[config.mk]
export PLATFORM = asap7
export DESIGN_NAME = xbar_out_arbiter_flat
export DESIGN_NICKNAME = d
export VERILOG_FILES = /design/src/rtl/xbar_pkg.sv /design/src/rtl/xbar_out_arbiter_if.sv /design/src/rtl/xbar_rr_pick.sv /design/src/rtl/xbar_out_arbiter.sv /design/src/flat_wrapper.sv
export SDC_FILE = /design/constraint.sdc
export NUM_CORES = 1
export LEC_CHECK = 0
export ABC_AREA = 1
export ABC_CLOCK_PERIOD_IN_PS = 967
export BUFFER_PORTS_ARGS = -buffer_cell BUFx2_ASAP7_75t_R
export CAP_MARGIN = 0
export CORE_ASPECT_RATIO = 0.9
export CORE_MARGIN = 3
export CORE_UTILIZATION = 35
export CORNER = WC
export CTS_CLUSTER_SIZE = 16
export DETAILED_ROUTE_END_ITERATION = 8
export PLACE_DENSITY = 0.53
export SLEW_MARGIN = 15
export SYNTH_ARGS = -nofsm -noshare
export SYNTH_HDL_FRONTEND = slang
export SYNTH_HIERARCHICAL = 1
export SYNTH_MINIMUM_KEEP_SIZE = 0
export SYNTH_SLANG_ARGS = --single-unit
[constraint.sdc]
# times in ps, capacitances in fF
create_clock -name clk -period 967 [get_ports clk]
set_input_delay 145.05 -clock clk [delete_from_list [all_inputs] [get_ports clk]]
set_output_delay 145.05 -clock clk [all_outputs]
set_load 5 [all_outputs]
[src/rtl/xbar_pkg.sv]
// Shared types and constants for the crossbar output arbiter slice.
package xbar_pkg;

    localparam int ports = 4;
    localparam int SELW  = $clog2(ports);

    typedef enum logic {
        ARB_IDLE,
        ARB_XFER
    } arb_state_t;

    // Increment with wrap-around at n; used for round-robin pointers.
    function automatic int wrap_inc(input int v, input int n);
        return (v + 1 >= n) ? 0 : v + 1;
    endfunction

endpackage

[src/rtl/xbar_out_arbiter_if.sv]
// Request/grant and mux-control bundle between crossbar inputs and the arbiter.
interface xbar_out_arbiter_if #(
    parameter int PORTS = xbar_pkg::ports
);
    localparam int SELW = (PORTS > 1) ? $clog2(PORTS) : 1;

    logic [PORTS-1:0]      req;
    logic [PORTS*SELW-1:0] dest;
    logic [PORTS-1:0]      gnt;
    logic [PORTS-1:0]      busy_in;
    logic [PORTS*SELW-1:0] mux_sel;
    logic [PORTS-1:0]      mux_en;
    logic [PORTS-1:0]      done;

    modport master (
        output req, dest,
        input  gnt, busy_in, mux_sel, mux_en, done
    );

    modport slave (
        input  req, dest,
        output gnt, busy_in, mux_sel, mux_en, done
    );

endinterface

[src/rtl/xbar_rr_pick.sv]
// Combinational round-robin picker: first set bit of eligible at or above ptr, wrapping.
module xbar_rr_pick #(
    parameter int PORTS = 4,
    parameter int SELW  = 2
) (
    input  logic [PORTS-1:0] eligible,
    input  logic [SELW-1:0]  ptr,
    output logic [SELW-1:0]  winner,
    output logic             valid
);

    always_comb begin
        // NOTE: every output gets a default before the search so no path leaves it unassigned (no latch).
        winner = '0;
        valid  = 1'b0;
        for (int k = 0; k < PORTS; k++) begin
            if (!valid && eligible[(int'(ptr) + k) % PORTS]) begin
                valid  = 1'b1;
                winner = SELW'((int'(ptr) + k) % PORTS);
            end
        end
    end

endmodule

[src/rtl/xbar_out_arbiter.sv]
// Per-output round-robin arbiter: fixed-length transfers, zero-bubble re-grant on the done beat.
module xbar_out_arbiter
    import xbar_pkg::*;
#(
    parameter int PORTS    = xbar_pkg::ports,
    parameter int XFER_LEN = 8
) (
    input  logic               clk,
    input  logic               rst,
    xbar_out_arbiter_if.slave  bus
);

    localparam int SELW = (PORTS > 1) ? $clog2(PORTS) : 1;
    localparam int CNTW = $clog2(XFER_LEN);
    localparam logic [CNTW-1:0] LAST = CNTW'(XFER_LEN - 1);

    arb_state_t       state [PORTS];
    logic [CNTW-1:0]  cnt   [PORTS];
    logic [SELW-1:0]  rr    [PORTS];

    logic [PORTS-1:0] busy;
    logic [PORTS-1:0] ending;
    logic [PORTS-1:0] free;
    logic [PORTS-1:0] elig   [PORTS];
    logic [SELW-1:0]  winner [PORTS];
    logic [PORTS-1:0] win_valid;

    // Which inputs are sourcing a transfer, and which of those finish this cycle.
    always_comb begin
        busy   = '0;
        ending = '0;
        for (int o = 0; o < PORTS; o++) begin
            if (bus.mux_en[o]) begin
                busy[bus.mux_sel[o*SELW +: SELW]] = 1'b1;
                if (bus.done[o]) ending[bus.mux_sel[o*SELW +: SELW]] = 1'b1;
            end
        end
    end

    assign bus.busy_in = busy;

    always_comb begin
        for (int o = 0; o < PORTS; o++) begin
            free[o] = (state[o] == ARB_IDLE) || bus.done[o];
            elig[o] = '0;
            for (int i = 0; i < PORTS; i++) begin
                elig[o][i] = bus.req[i]
                          && (int'(bus.dest[i*SELW +: SELW]) == o)
                          && (int'(bus.dest[i*SELW +: SELW]) < PORTS)
                          && !bus.gnt[i]
                          && (!busy[i] || ending[i]);
            end
        end
    end

    for (genvar o = 0; o < PORTS; o++) begin : g_pick
        xbar_rr_pick #(
            .PORTS (PORTS),
            .SELW  (SELW)
        ) u_pick (
            .eligible (elig[o]),
            .ptr      (rr[o]),
            .winner   (winner[o]),
            .valid    (win_valid[o])
        );
    end

    // NOTE: state is updated with non-blocking assignments so every output sees the pre-edge values.
    always_ff @(posedge clk) begin
        if (rst) begin
            for (int o = 0; o < PORTS; o++) begin
                state[o] <= ARB_IDLE;
                cnt[o]   <= '0;
                rr[o]    <= '0;
            end
            bus.mux_sel <= '0;
            bus.mux_en  <= '0;
            bus.gnt     <= '0;
            bus.done    <= '0;
        end else begin
            bus.gnt <= '0;
            for (int o = 0; o < PORTS; o++) begin
                if (free[o]) begin
                    if (win_valid[o]) begin
                        state[o]                     <= ARB_XFER;
                        cnt[o]                       <= '0;
                        bus.mux_sel[o*SELW +: SELW]  <= winner[o];
                        bus.mux_en[o]                <= 1'b1;
                        bus.gnt[winner[o]]           <= 1'b1;
                        rr[o]                        <= SELW'(wrap_inc(int'(winner[o]), PORTS));
                        bus.done[o]                  <= 1'b0;
                    end else begin
                        // mux_sel and rr deliberately hold their last values.
                        state[o]      <= ARB_IDLE;
                        cnt[o]        <= '0;
                        bus.mux_en[o] <= 1'b0;
                        bus.done[o]   <= 1'b0;
                    end
                end else begin
                    cnt[o]      <= cnt[o] + 1'b1;
                    bus.done[o] <= (cnt[o] + 1'b1 == LAST);
                end
            end
        end
    end

endmodule

[src/flat_wrapper.sv]
// flat-port wrapper written by rule: the top's interface ports become plain ports
module xbar_out_arbiter_flat import xbar_pkg::*;
#(
    parameter int PORTS    = xbar_pkg::ports,
    parameter int XFER_LEN = 8
)
  (clk, rst, bus_req, bus_dest, bus_gnt, bus_busy_in, bus_mux_sel, bus_mux_en, bus_done);
  xbar_out_arbiter_if #(.PORTS(PORTS)) bus_i ();
  input  logic clk;
  input  logic rst;
  input wire logic [$bits(bus_i.req)-1:0] bus_req;
  input wire logic [$bits(bus_i.dest)-1:0] bus_dest;
  output wire logic [$bits(bus_i.gnt)-1:0] bus_gnt;
  output wire logic [$bits(bus_i.busy_in)-1:0] bus_busy_in;
  output wire logic [$bits(bus_i.mux_sel)-1:0] bus_mux_sel;
  output wire logic [$bits(bus_i.mux_en)-1:0] bus_mux_en;
  output wire logic [$bits(bus_i.done)-1:0] bus_done;
  assign bus_i.req = bus_req;
  assign bus_i.dest = bus_dest;
  assign bus_gnt = bus_i.gnt;
  assign bus_busy_in = bus_i.busy_in;
  assign bus_mux_sel = bus_i.mux_sel;
  assign bus_mux_en = bus_i.mux_en;
  assign bus_done = bus_i.done;
  xbar_out_arbiter #(.PORTS(PORTS), .XFER_LEN(XFER_LEN)) u_core (.clk(clk), .rst(rst), .bus(bus_i));
endmodule
* Word-level counts from Yosys, hierarchy flattened
Memories as Yosys holds them, arrays and structs flattened.
Cells that the tools add are included.
** Word-level totals
- Output and inout port bits :: 24
- Memories kept :: 3
- Flip-flop bits (word level) :: 20
- Memory bits (read-only) :: 0
- Input port bits :: 14
- RAM bits :: 24
- Latch bits :: 0
- Word-level logic and storage cells :: 446
** Memory list
- u_core.cnt :: words 4, bits a word 3, read ports 4, clocked after Yosys merged registers in 0, wr ports 4, line xbar_out_arbiter.sv:18 : logic [CNTW-1:0] cnt [PORTS];
- u_core.rr :: words 4, bits a word 2, read ports 4, clocked after Yosys merged registers in 0, wr ports 4, line xbar_out_arbiter.sv:19 : logic [SELW-1:0] rr [PORTS];
- u_core.state :: words 4, bits a word 1, read ports 4, clocked after Yosys merged registers in 0, wr ports 4, line xbar_out_arbiter.sv:17 : arb_state_t state [PORTS];
** Operators by class
- Multiply operators :: 0
- Bitwise operators :: 49
- Magnitude comparators :: 36
- Equality and inequality tests :: 16
- Div/mod/pow operators :: 0
- Reductions and logical operators :: 120
- Add/sub/neg operators :: 20
- Shift-type cells :: 0
- Muxes and demuxes :: 189
** Operators with widths (count)
- two-way mux 1 bit :: 106
- two-way mux 4 bit :: 23
- logical AND 1 bit :: 68
- < comparator 3 x 4 -> 1 bit, second input constant :: 12
- two-way mux 2 bit :: 24
- < comparator 2 x 3 -> 1 bit, second input constant :: 12
- two-way mux 3 bit :: 12
- bitwise OR 4 bit :: 9
- binary-select mux 1 bit (select 2 bit) :: 16
- OR reduction 2 bit :: 16
- bitwise OR 1 bit :: 24
- zero test 1 bit :: 20
- adder 2 bit, second input constant :: 8
- demux 1 bit (select 2 bit) :: 8
- == test 2 bit, second input constant :: 8
- greater-or-equal comparator 2 x 1 -> 1 bit, second input constant :: 8
- adder 2 x 1 -> 3 bit, second input constant :: 4
- adder 3 x 1 -> 3 bit, second input constant :: 4
- AND 1 bit, first input constant :: 12
- == test 3 bit, second input constant :: 4
- greater-or-equal comparator 3 bit, second input constant :: 4
- adder 2 x 1 -> 2 bit, second input constant :: 4
- == test 2 x 1 -> 1 bit, second input constant :: 4
- zero test 2 bit :: 4
- other kinds (3) :: 16

* Depth between registers and ports, before layout
Gate-level depths: netlist (run 1).
- Depth in word-level cells :: 47
- Gate-level depth with buffers :: 20
- Mapped depth without buffers :: 20

* Hierarchy
The synthesis (run 1) kept the hierarchy.
** By module, submodules not included
- xbar_out_arbiter :: times used 1, sequential area each 12.830 um^2, area an instance 37.092 um^2, cells an instance 296
- xbar_rr_pick :: times used 4, sequential area each 0.000 um^2, area an instance 4.884 um^2, cells an instance 46

* Worst setup path after synthesis (run 1)
No wires, ideal clock.
- Kind :: register -> register
- From :: reg u_core/bus.mux_sel[1] (netlist name)
- To :: mem u_core.rr[3][1]
- Required time :: 937.1 ps
- Buffers on the path :: 0
- Cell stages (with the launch flop) :: 19
- Period minus slack after synthesis :: 627.3 ps
- Library setup time :: 29.9 ps
- Arrival time :: 597.4 ps
- Slack :: 339.7 ps
- Cell sequence :: DFFHQNx1 > INVx2 > NOR2x1 > AOI22x1 > NAND2x2 > AOI21x1 > INVx1 > NAND2x2 > NAND2x2 > NOR2x1 > INVx2 > NAND2x2 > INVx2 > AOI21x1 > OAI21x1 > INVx1 > NOR3x1 > NOR2x1 > AOI21x1
** RTL lines (line)
- end, declared :: xbar_out_arbiter.sv:19

==> impl_metrics.tcl, run 1 <==
set metrics [dict create \
    status "completed" \
    ant_nets 0 \
    syn_area_per_cell_sq_um 0.1180 \
    hp-class "reg -> reg" \
    hold-path-cell-count 1 \
    seqCellArea_sq_um 12.83 \
    wl_per_cell_um 1.881 \
    drt_first_pass_iters 2 \
    synth_top_area_cell "DFFHQNx1" \
    cts.htree.levels 2 \
    path_max_fanout 5 \
    drtIter0Drc 52 \
    diodes 0 \
    ioPinCount 38 \
    dp_cells 595 \
    initial_utilization_pct 36.57 \
    cp.required_ps 1028 \
    setup_slack_ps 288.2 \
    final_nets 530 \
    drv_cap 0 \
    cts_setup_buffers 0 \
    r2r_cells 17 \
    area_delta_synth_final_pct 8.110 \
    cts_max_path_buffers 2 \
    die-area_sq_um 350.6 \
    end_kind "flip-flop" \
    syn_area_sq_um 56.63 \
    grt_max_degree 13 \
    slew_viol_final 0 \
    stdcell_area_sq_um 61.22 \
    clk_latency_ps 83 \
    port_buffers 37 \
    max_slew.worst_pin.slew_ps 194.3 \
    p_leak_nw 718.9 \
    ys.flop_type "DFFHQNx1" \
    root_buffer "BUFx4" \
    grt_usage_pct 3.952 \
    netlist_top_cells_count "INVx1 (78), NOR2x1 (50), DFFHQNx1 (44), NAND2x1 (44), AOI21x1 (34)" \
    core_sq_um 154.9 \
    synthCells 480 \
    rows 43 \
    grt_remaining_overflow 0 \
    fin_crit_ps 678.8 \
    vdd_drop_max_mv 1.377 \
    yosysTopAreaCellShare_pct 22.66 \
    clock_sinks 44 \
    path_class "reg -> reg" \
    dpl_cell_area_sq_um 60.45 \
    synthTopCellsByArea "DFFHQNx1 (23%), NOR2x1 (7.7%), AOI21x1 (7.0%)" \
    synth_warnings 37 \
    avgViaCountPerCell 6.279 \
    rsz0062_at_grt "false" \
    setup_viol_count_final 0 \
    final.setup.tns_ps 0 \
    grt_pass1_wl_um 1806 \
    gp_congestion 0.5492 \
    async_flop_share_pct 0 \
    dpl.hpwl_um 991 \
    die_x_um 19.41 \
    pre_cts_ws_ps 290.2 \
    multi_input_area_sq_um 37.76 \
    drt-total-wl_um 1134 \
    cts_tree "built" \
    cts-resized-gates 0 \
    period_share_pct 70.20 \
    fillers 787 \
    fin_skew_ps 5.624 \
    report.final.hold_viol_count 0 \
    yosysMostFrequentCell "INVx1" \
    fmax_ghz 1.473 \
    cts.clk_slew.worst_paths_ps 36 \
    holdWs_ps 101.5 \
    power_density_mw_per_mm2 4815 \
    synth_fp_nets 494 \
    vias 3786 \
    drive_gt1_share_pct 28.82 \
    cts_buffers 5 \
    slew-limit-headroom_pct 39.28 \
    die_h_um 18.07 \
    ys_seq_area_share_pct 22.66 \
    critPathLaunchType "flip-flop" \
    yosysUniqueCellTypes 35 \
    post-route-util_pct 39.53 \
    arrival_ps 740 \
    total_power_mw 0.2948 \
    drc 0 \
    ys_ff_latch 44 \
    ctsHoldBuffers 0 \
    grt_pass1_vias 3538 \
    fin_cells 603 \
]
==> flip-flops by register name, summed over array words and instances, names as in the netlist <==
name                count
u_core/bus.done         4
u_core/bus.gnt          4
u_core/bus.mux_en       4
u_core/bus.mux_sel      8
u_core/cnt             12
u_core/rr               8
u_core/state            4
==> area by class of cell <==
class                   count  share of cell area [%]
flip-flops and latches     44                   20.96
repair buffers             37                   4.406
well taps                  86                   4.096
inverters                  98                   7.597
multi-input cells         330                   61.68
clock buffers               8                   1.262
==> layer usage <==
layer / wire (um) / vias to the layer above / global-route usage [%]
M3: 468 / 154 / 6.748
M5: 16 / 0 / 0.7091
M1: - / 1589 / -
M6: 0 / 0 / 0
M2: 545 / 2023 / 10.04
M4: 104 / 20 / 1.702
M7: 0 / - / 0
==> cells in the final DEF (no fill, tap or decap), types with 6 or more instances in the layout <==
cell type / instances
AND3x1: 12
BUFx2: 39
AO22x1: 7
AND2x2: 23
AO22x2: 7
OR3x1: 24
NOR3x1: 6
NAND2x1: 44
AOI22x1: 9
INVx1: 78
NAND3x1: 18
DFFHQNx1: 44
NOR2x1: 50
INVx2: 17
OAI21x1: 24
AO21x1: 7
NAND2x2: 27
AOI21x1: 34
==> cells by family (layout without fill, tap and decap cells) <==
logic type | count (synthesis) | count (layout) | share of synthesized area [%]
AND/OR/NAND/NOR | 229 | 229 | 44.13
buffers and inverters | 106 | 143 | 10.66
AO/OA/AOI/OAI | 92 | 92 | 19.90
flip-flops | 44 | 44 | 22.66
XOR/XNOR | 9 | 9 | 2.652
==> final timing paths <==
check	from	slack, ps	end
worst max-delay path	u_core/bus.mux_sel[6]	288	u_core/bus.gnt[2]
worst min-delay path	u_core/bus.mux_sel[1]	102	u_core/bus.mux_sel[1]
worst max register to register	u_core/bus.mux_sel[6]	288	u_core/bus.gnt[2]
worst min register to register	u_core/bus.mux_sel[1]	102	u_core/bus.mux_sel[1]
==> worst max-delay path: stages, from the launching register on <==
cell and delay [ps]:
DFFHQNx1 115, INVx2 42, NAND2x1 48, OAI22x1 28, NOR2x1 47, AOI21x1 24
INVx1 27, NAND2x1 24, NAND2x2 35, NAND2x2 24, INVx1 32, NOR2x2 27
NOR2x1 23, AOI21x1 31, INVx1 38, NAND2x1 27, OA22x2 46, AOI21x1 17
==> where the power goes <==
group | internal (mW) | total (mW) | switching [mW] | leakage (nW)
sequential | 0.0638 | 0.0753 | 0.0114 | 118
combinational | 0.0688 | 0.196 | 0.127 | 589
clock | 0.0103 | 0.0232 | 0.0129 | 12.0
Note: power is estimated with default switching activity, not from simulation.
==> inputs of run 2 (changes only) <==
- ABC_CLOCK_PERIOD_IN_PS: 967 -> 590
- PLACE_DENSITY: 0.53 -> 0.54
- clock period: 967 -> 590 ps (I/O delays scaled with it)
==> run 2 against run 1 <==
Net effect:
- largest power group unchanged
- routed wire length increased by 6.6%
- sequential cell count unchanged
- count of clock-buffer cells in the layout unchanged
- die area stayed put
- the flow now finishes with violations (setup timing)
- via count grew 8.6%
- critical endpoint is now u_core/bus.gnt[0]
- clock skew fell by 0.94 ps
- global-route usage rose by 0.28 points
- clock power grew 110%
==> impl_metrics.tcl, run 2 (same netlist as run 1, synthesis figures left out) <==
set metrics [dict create \
    cts_max_path_buffers 2 \
    grt_usage_pct 4.230 \
    avgViaCountPerCell 6.009 \
    grt_remaining_overflow 0 \
    drt_first_pass_iters 4 \
    fillers 814 \
    power.switching_fraction_pct 47.65 \
    p_comb_share_pct 70.3 \
    regMostFlops "u_core/cnt" \
    path_class "reg -> reg" \
    die_x_um 19.41 \
    cp.required_ps 650 \
    area_delta_synth_final_pct 22.55 \
    report.final.hold_viol_count 0 \
    r2r_cells 18 \
    cts.htree.levels 2 \
    power_density_mw_per_mm2 8191 \
    worstSetupEndpoint "u_core/bus.gnt[0]" \
    pre_cts_ws_ps -44.68 \
    ioPinCount 38 \
    dpl.hpwl_um 1050 \
    drv_cap 0 \
    ctsHoldBuffers 0 \
    initial_utilization_pct 36.57 \
    fmax_ghz 1.628 \
    grt_pass1_vias 3962 \
    critPathLaunchType "flip-flop" \
    root_buffer "BUFx4" \
    max_slew.worst_pin.slew_ps 145.6 \
    cts_buffers 5 \
    setup_viol_count_final 10 \
    drt-total-wl_um 1209 \
    grt_pass1_wl_um 1963 \
    drive_gt1_share_pct 43.31 \
    drtIter0Drc 48 \
    crit_start "u_core/bus.mux_en[3]" \
    final.setup.tns_ps -152.6 \
    r2r-start "u_core/bus.mux_en[3]" \
    pwr-share-seq_pct 21.3 \
    rrSetupSlack_ps -24 \
    status "finished, violations left" \
    die-area_sq_um 350.6 \
    cts.clk_slew.worst_paths_ps 38 \
    post-route-util_pct 44.82 \
    final_nets 611 \
    wl_per_cell_um 1.768 \
    p_leak_nw 898.4 \
    rows 43 \
    intPower_mw 0.2966 \
    fin_skew_ps 4.681 \
    ant_nets 0 \
    cts_tree "built" \
    diodes 0 \
    grt_max_degree 14 \
    slew_viol_final 0 \
    path_max_fanout 5 \
    clock_sinks 44 \
    port_buffers 37 \
    top_regs "u_core/cnt: 12 flops, u_core/bus.mux_sel: 8 flops, u_core/rr: 8 flops" \
    vias 4110 \
    core_sq_um 154.9 \
    gp_congestion 0.5394 \
    vdd_drop_max_mv 2.646 \
    slew-limit-headroom_pct 54.51 \
    period_share_pct 104.1 \
    drc 0 \
    die_h_um 18.07 \
    end_kind "flip-flop" \
    violations "setup timing" \
    timing.rr.end "u_core/bus.gnt[0]" \
    clock_power_share_pct 8.4 \
    setup_slack_ps -24.18 \
    mostFrequentLayoutCells "BUFx2 (89), INVx1 (64), DFFHQNx1 (44)" \
    clk_latency_ps 82 \
    rsz0062_at_grt "true" \
    largest_reg_flops 12 \
    switchingPower_mw 0.2709 \
    arrival_ps 674 \
    hp-class "in -> reg" \
    fin_crit_ps 614.2 \
    layout_commonest_cell "BUFx2" \
]
run 2: changes by cell type in the layout (fill, tap and decap cells not counted), moves of 4 or more:
cell,previous run,this run
NAND2x2,27,31
NAND2x1,44,40
BUFx6f,0,6
INVx2,17,29
INVx1,78,64
BUFx2,39,89
BUFx3,0,23
NOR2x1,50,40
NOR2x2,4,14
run 2: power groups by stage:
stage               clock network (mW)  logic, mW  registers, mW
floorplan                            0      0.295          0.122
global placement                     0      0.377          0.124
detailed placement                   0      0.378          0.124
CTS                             0.0484      0.397          0.121
global route                    0.0506      0.422          0.123
finish                          0.0477      0.399          0.121
run 2: layer usage:
layer  share of wire (%)  wire, um  global-route usage, %  vias up
M7                     0         0                      0        -
M1                     -         -                      -     1751
M6                     0         0                      0        0
M3                    44       529                  7.726      125
M5                  0.83        10                 0.5147        0
M4                   7.9        95                  1.604       16
M2                    47       573                  10.57     2218
run 2: area by class of cell:
| type | instances | area (sq um) | share of cell area, % |
|---|---|---|---|
| Tap cell | 86 | 2.508 | 3.613 |
| Multi-Input combinational cell | 330 | 38.77 | 55.86 |
| Sequential cell | 44 | 12.83 | 18.49 |
| Timing Repair Buffer | 118 | 9.375 | 13.51 |
| Clock buffer | 8 | 1.035 | 1.492 |
| Inverter | 98 | 4.884 | 7.038 |
run 2: critical path, stage by stage (launching register included):
cell and delay (ps):
DFFHQNx1 104, NOR2x1 46, NAND2x1 35, BUFx3 37, NAND3x2 25, AOI21x1 29
INVx1 19, NAND2x1 26, NAND2x2 23, OR2x6 47, NAND2x2 21, INVx2 17
AOI21x1 20, AOI21x1 25, INVx2 24, NAND2x1 17, NOR2x1 25, AOI211x1 26
AOI21x1 22
run 2: what timing repair did:
action | CTS | global route
setup buffers | 8 | 3
resized for setup | 20 | 4
endpoints found under the setup margin | 21 | 26
pin swaps | 28 | 12
run 2: metrics by stage:
stage,cells,instance area (sq um),hold WS (ps),power (mW)
finish,684,69.40,58.78,0.5684
global placement,665,66.56,101.6,0.5008
floorplan,480,57.07,94.95,0.4175
global route,684,69.40,58.58,0.5956
detailed placement,665,66.56,102.0,0.5024
CTS,681,69.07,57.16,0.5668
run 2: how the worst min path moves through the flow:
stage	start	endpoint	cells after the start
after floorplan	u_core/bus.mux_sel[1]	u_core/bus.mux_sel[1]	1
after global placement	u_core/cnt[3][2]	u_core/cnt[3][2]	2
after detailed placement	u_core/cnt[3][2]	u_core/cnt[3][2]	2
after CTS	rst	u_core/bus.gnt[2]	2
after global routing	rst	u_core/bus.gnt[3]	2
final	rst	u_core/bus.gnt[0]	2
==> inputs of run 3 (changes only) <==
- CTS_BUF_LIST: default -> BUFx16f_ASAP7_75t_R
==> run 3 against run 2 <==
Net effect:
- the run still ends with setup timing unresolved
- utilization increased by 0.73 points
- critical path type unchanged
- via count increased by 0.22%
- first-iteration DRC count increased by 27%
- clock skew decreased by 1.3 ps
==> impl_metrics.tcl, run 3 (same netlist as run 1, synthesis figures left out) <==
set metrics [dict create \
    status "finished, violations left" \
    report.final.hold_viol_count 0 \
    period_share_pct 103.4 \
    critPathLaunchType "flip-flop" \
    power_density_mw_per_mm2 8527 \
    cpPeakStageDelay_ps 97 \
    crit_chain "NOR2x1, NAND2x1, BUFx3, NAND3x2, AOI21x1, INVx1, NAND2x1, NAND2x2, OR2x6, NAND2x2, INVx2, AOI21x1, AOI21x1, INVx2, NAND2x1, NOR2x1, AOI211x1, AOI21x1" \
    cts_buffers 5 \
    top_regs "u_core/cnt: 12 flops, u_core/bus.mux_sel: 8 flops, u_core/rr: 8 flops" \
    path_class "reg -> reg" \
    final.setup.tns_ps -129.4 \
    stdcell_area_sq_um 70.52 \
    rsz0062_at_grt "true" \
    m4_usage_pct 1.539 \
    grt_usage_pct 4.253 \
    layout_commonest_cell "BUFx2" \
    grt_pass1_vias 3990 \
    cts.clk_slew.worst_paths_ps 15 \
    seqCellArea_sq_um 12.83 \
    cp_common_cell "AOI21x1" \
    final_nets 613 \
    port_buffers 37 \
    mostFrequentLayoutCells "BUFx2 (90), INVx1 (62), DFFHQNx1 (44)" \
    pre_cts_ws_ps -44.68 \
    fmax_ghz 1.639 \
    cts.htree.levels 2 \
    die_h_um 18.07 \
    fin_cells 686 \
    area_delta_synth_final_pct 24.54 \
    ctsHoldBuffers 0 \
    slew_viol_final 0 \
    post-route-util_pct 45.54 \
    die_x_um 19.41 \
    busiest_layer "M2" \
    grt_pass1_wl_um 1969 \
    cts_max_path_buffers 2 \
    die-area_sq_um 350.6 \
    p_leak_nw 930.5 \
    violations "setup timing" \
    fin_crit_ps 610.3 \
    vias 4119 \
    drv_cap 0 \
    dpl.hpwl_um 1050 \
    hp-class "in -> reg" \
    use_m3_pct 7.803 \
    vdd_drop_max_mv 3.170 \
    setup_viol_count_final 11 \
    avgViaCountPerCell 6.004 \
    ioPinCount 38 \
    slew-limit-headroom_pct 55.07 \
    crit_path_top_delay_cell "DFFHQNx1" \
    setup_slack_ps -20.31 \
    regMostFlops "u_core/cnt" \
    fin_skew_ps 3.377 \
    rows 43 \
    drive_gt1_share_pct 44.67 \
    grt_max_degree 14 \
    max_slew.worst_pin.slew_ps 143.8 \
    total_power_mw 0.6014 \
    fillers 807 \
    multi_input_area_sq_um 38.90 \
    largest_reg_flops 12 \
    wl_per_cell_um 1.773 \
    diodes 0 \
    holdWs_ps 91.97 \
    drc 0 \
    crit_family "simple AND/OR/NAND/NOR gates" \
    arrival_ps 642 \
    drt-total-wl_um 1216 \
    gp_congestion 0.5394 \
    end_kind "flip-flop" \
    path_max_fanout 5 \
    root_buffer "BUFx16f" \
    ant_nets 0 \
    initial_utilization_pct 36.57 \
    clock_sinks 44 \
    dpl_cell_area_sq_um 66.56 \
    cts_tree "built" \
    cp.required_ps 621 \
    grt_remaining_overflow 0 \
    dp_cells 665 \
    drt_first_pass_iters 3 \
    clk_latency_ps 56 \
    crit_buf_inv 4 \
    core_sq_um 154.9 \
    drtIter0Drc 61 \
    grt_use_m2_pct 10.54 \
]
[run 3: what timing repair did]
action / 4_1_cts / 5_1_grt
endpoints found under the setup margin: 21 / 24
setup buffers: 10 / 3
resized for setup: 21 / 9
pin swaps: 22 / 35
endpoints found under the hold margin: 0 / 0
[run 3: metal layers]
metal  vias up  routed length [um]
M2        2225                 574
M5           0                  12
M3         120                 536
M1        1759                   -
M4          15                  93
M6           0                   0
M7           -                   0
[run 3: worst paths after layout]
| path | start | endpoint | slack (ps) | depth (start not counted) |
|---|---|---|---|---|
| worst max-delay path | u_core/bus.mux_en[3] | u_core/bus.gnt[0] | -20 | 18 |
| worst min-delay path | rst | u_core/bus.gnt[0] | 92 | 2 |
| worst max register to register | u_core/bus.mux_en[3] | u_core/bus.gnt[0] | -20 | 18 |
| worst min register to register | u_core/cnt[3][2] | u_core/cnt[3][2] | 102 | 2 |
[run 3: area by class of cell]
| cell class | instances | share of cell area [%] |
|---|---|---|
| well taps | 86 | 3.556 |
| flip-flops and latches | 44 | 18.19 |
| multi-input cells | 330 | 55.16 |
| clock buffers | 5 | 2.274 |
| clock inverters | 3 | 0.2481 |
| inverters | 98 | 6.967 |
| repair buffers | 120 | 13.60 |
[run 3: where the power goes]
part / leakage, nW / total, mW / internal, mW / switching [mW]
logic: 775 / 0.405 / 0.169 / 0.235
registers: 118 / 0.123 / 0.106 / 0.0172
clock network: 37.5 / 0.0733 / 0.0467 / 0.0266
total: 930 / 0.601 / 0.322 / 0.279
[run 3: worst reg2reg max path: cells and delay by family, from the launching register on]
family          cells  stage delay [ps]
flops               1               97
buf+inv             4               98
compound gates      5              123
simple gates        9              269
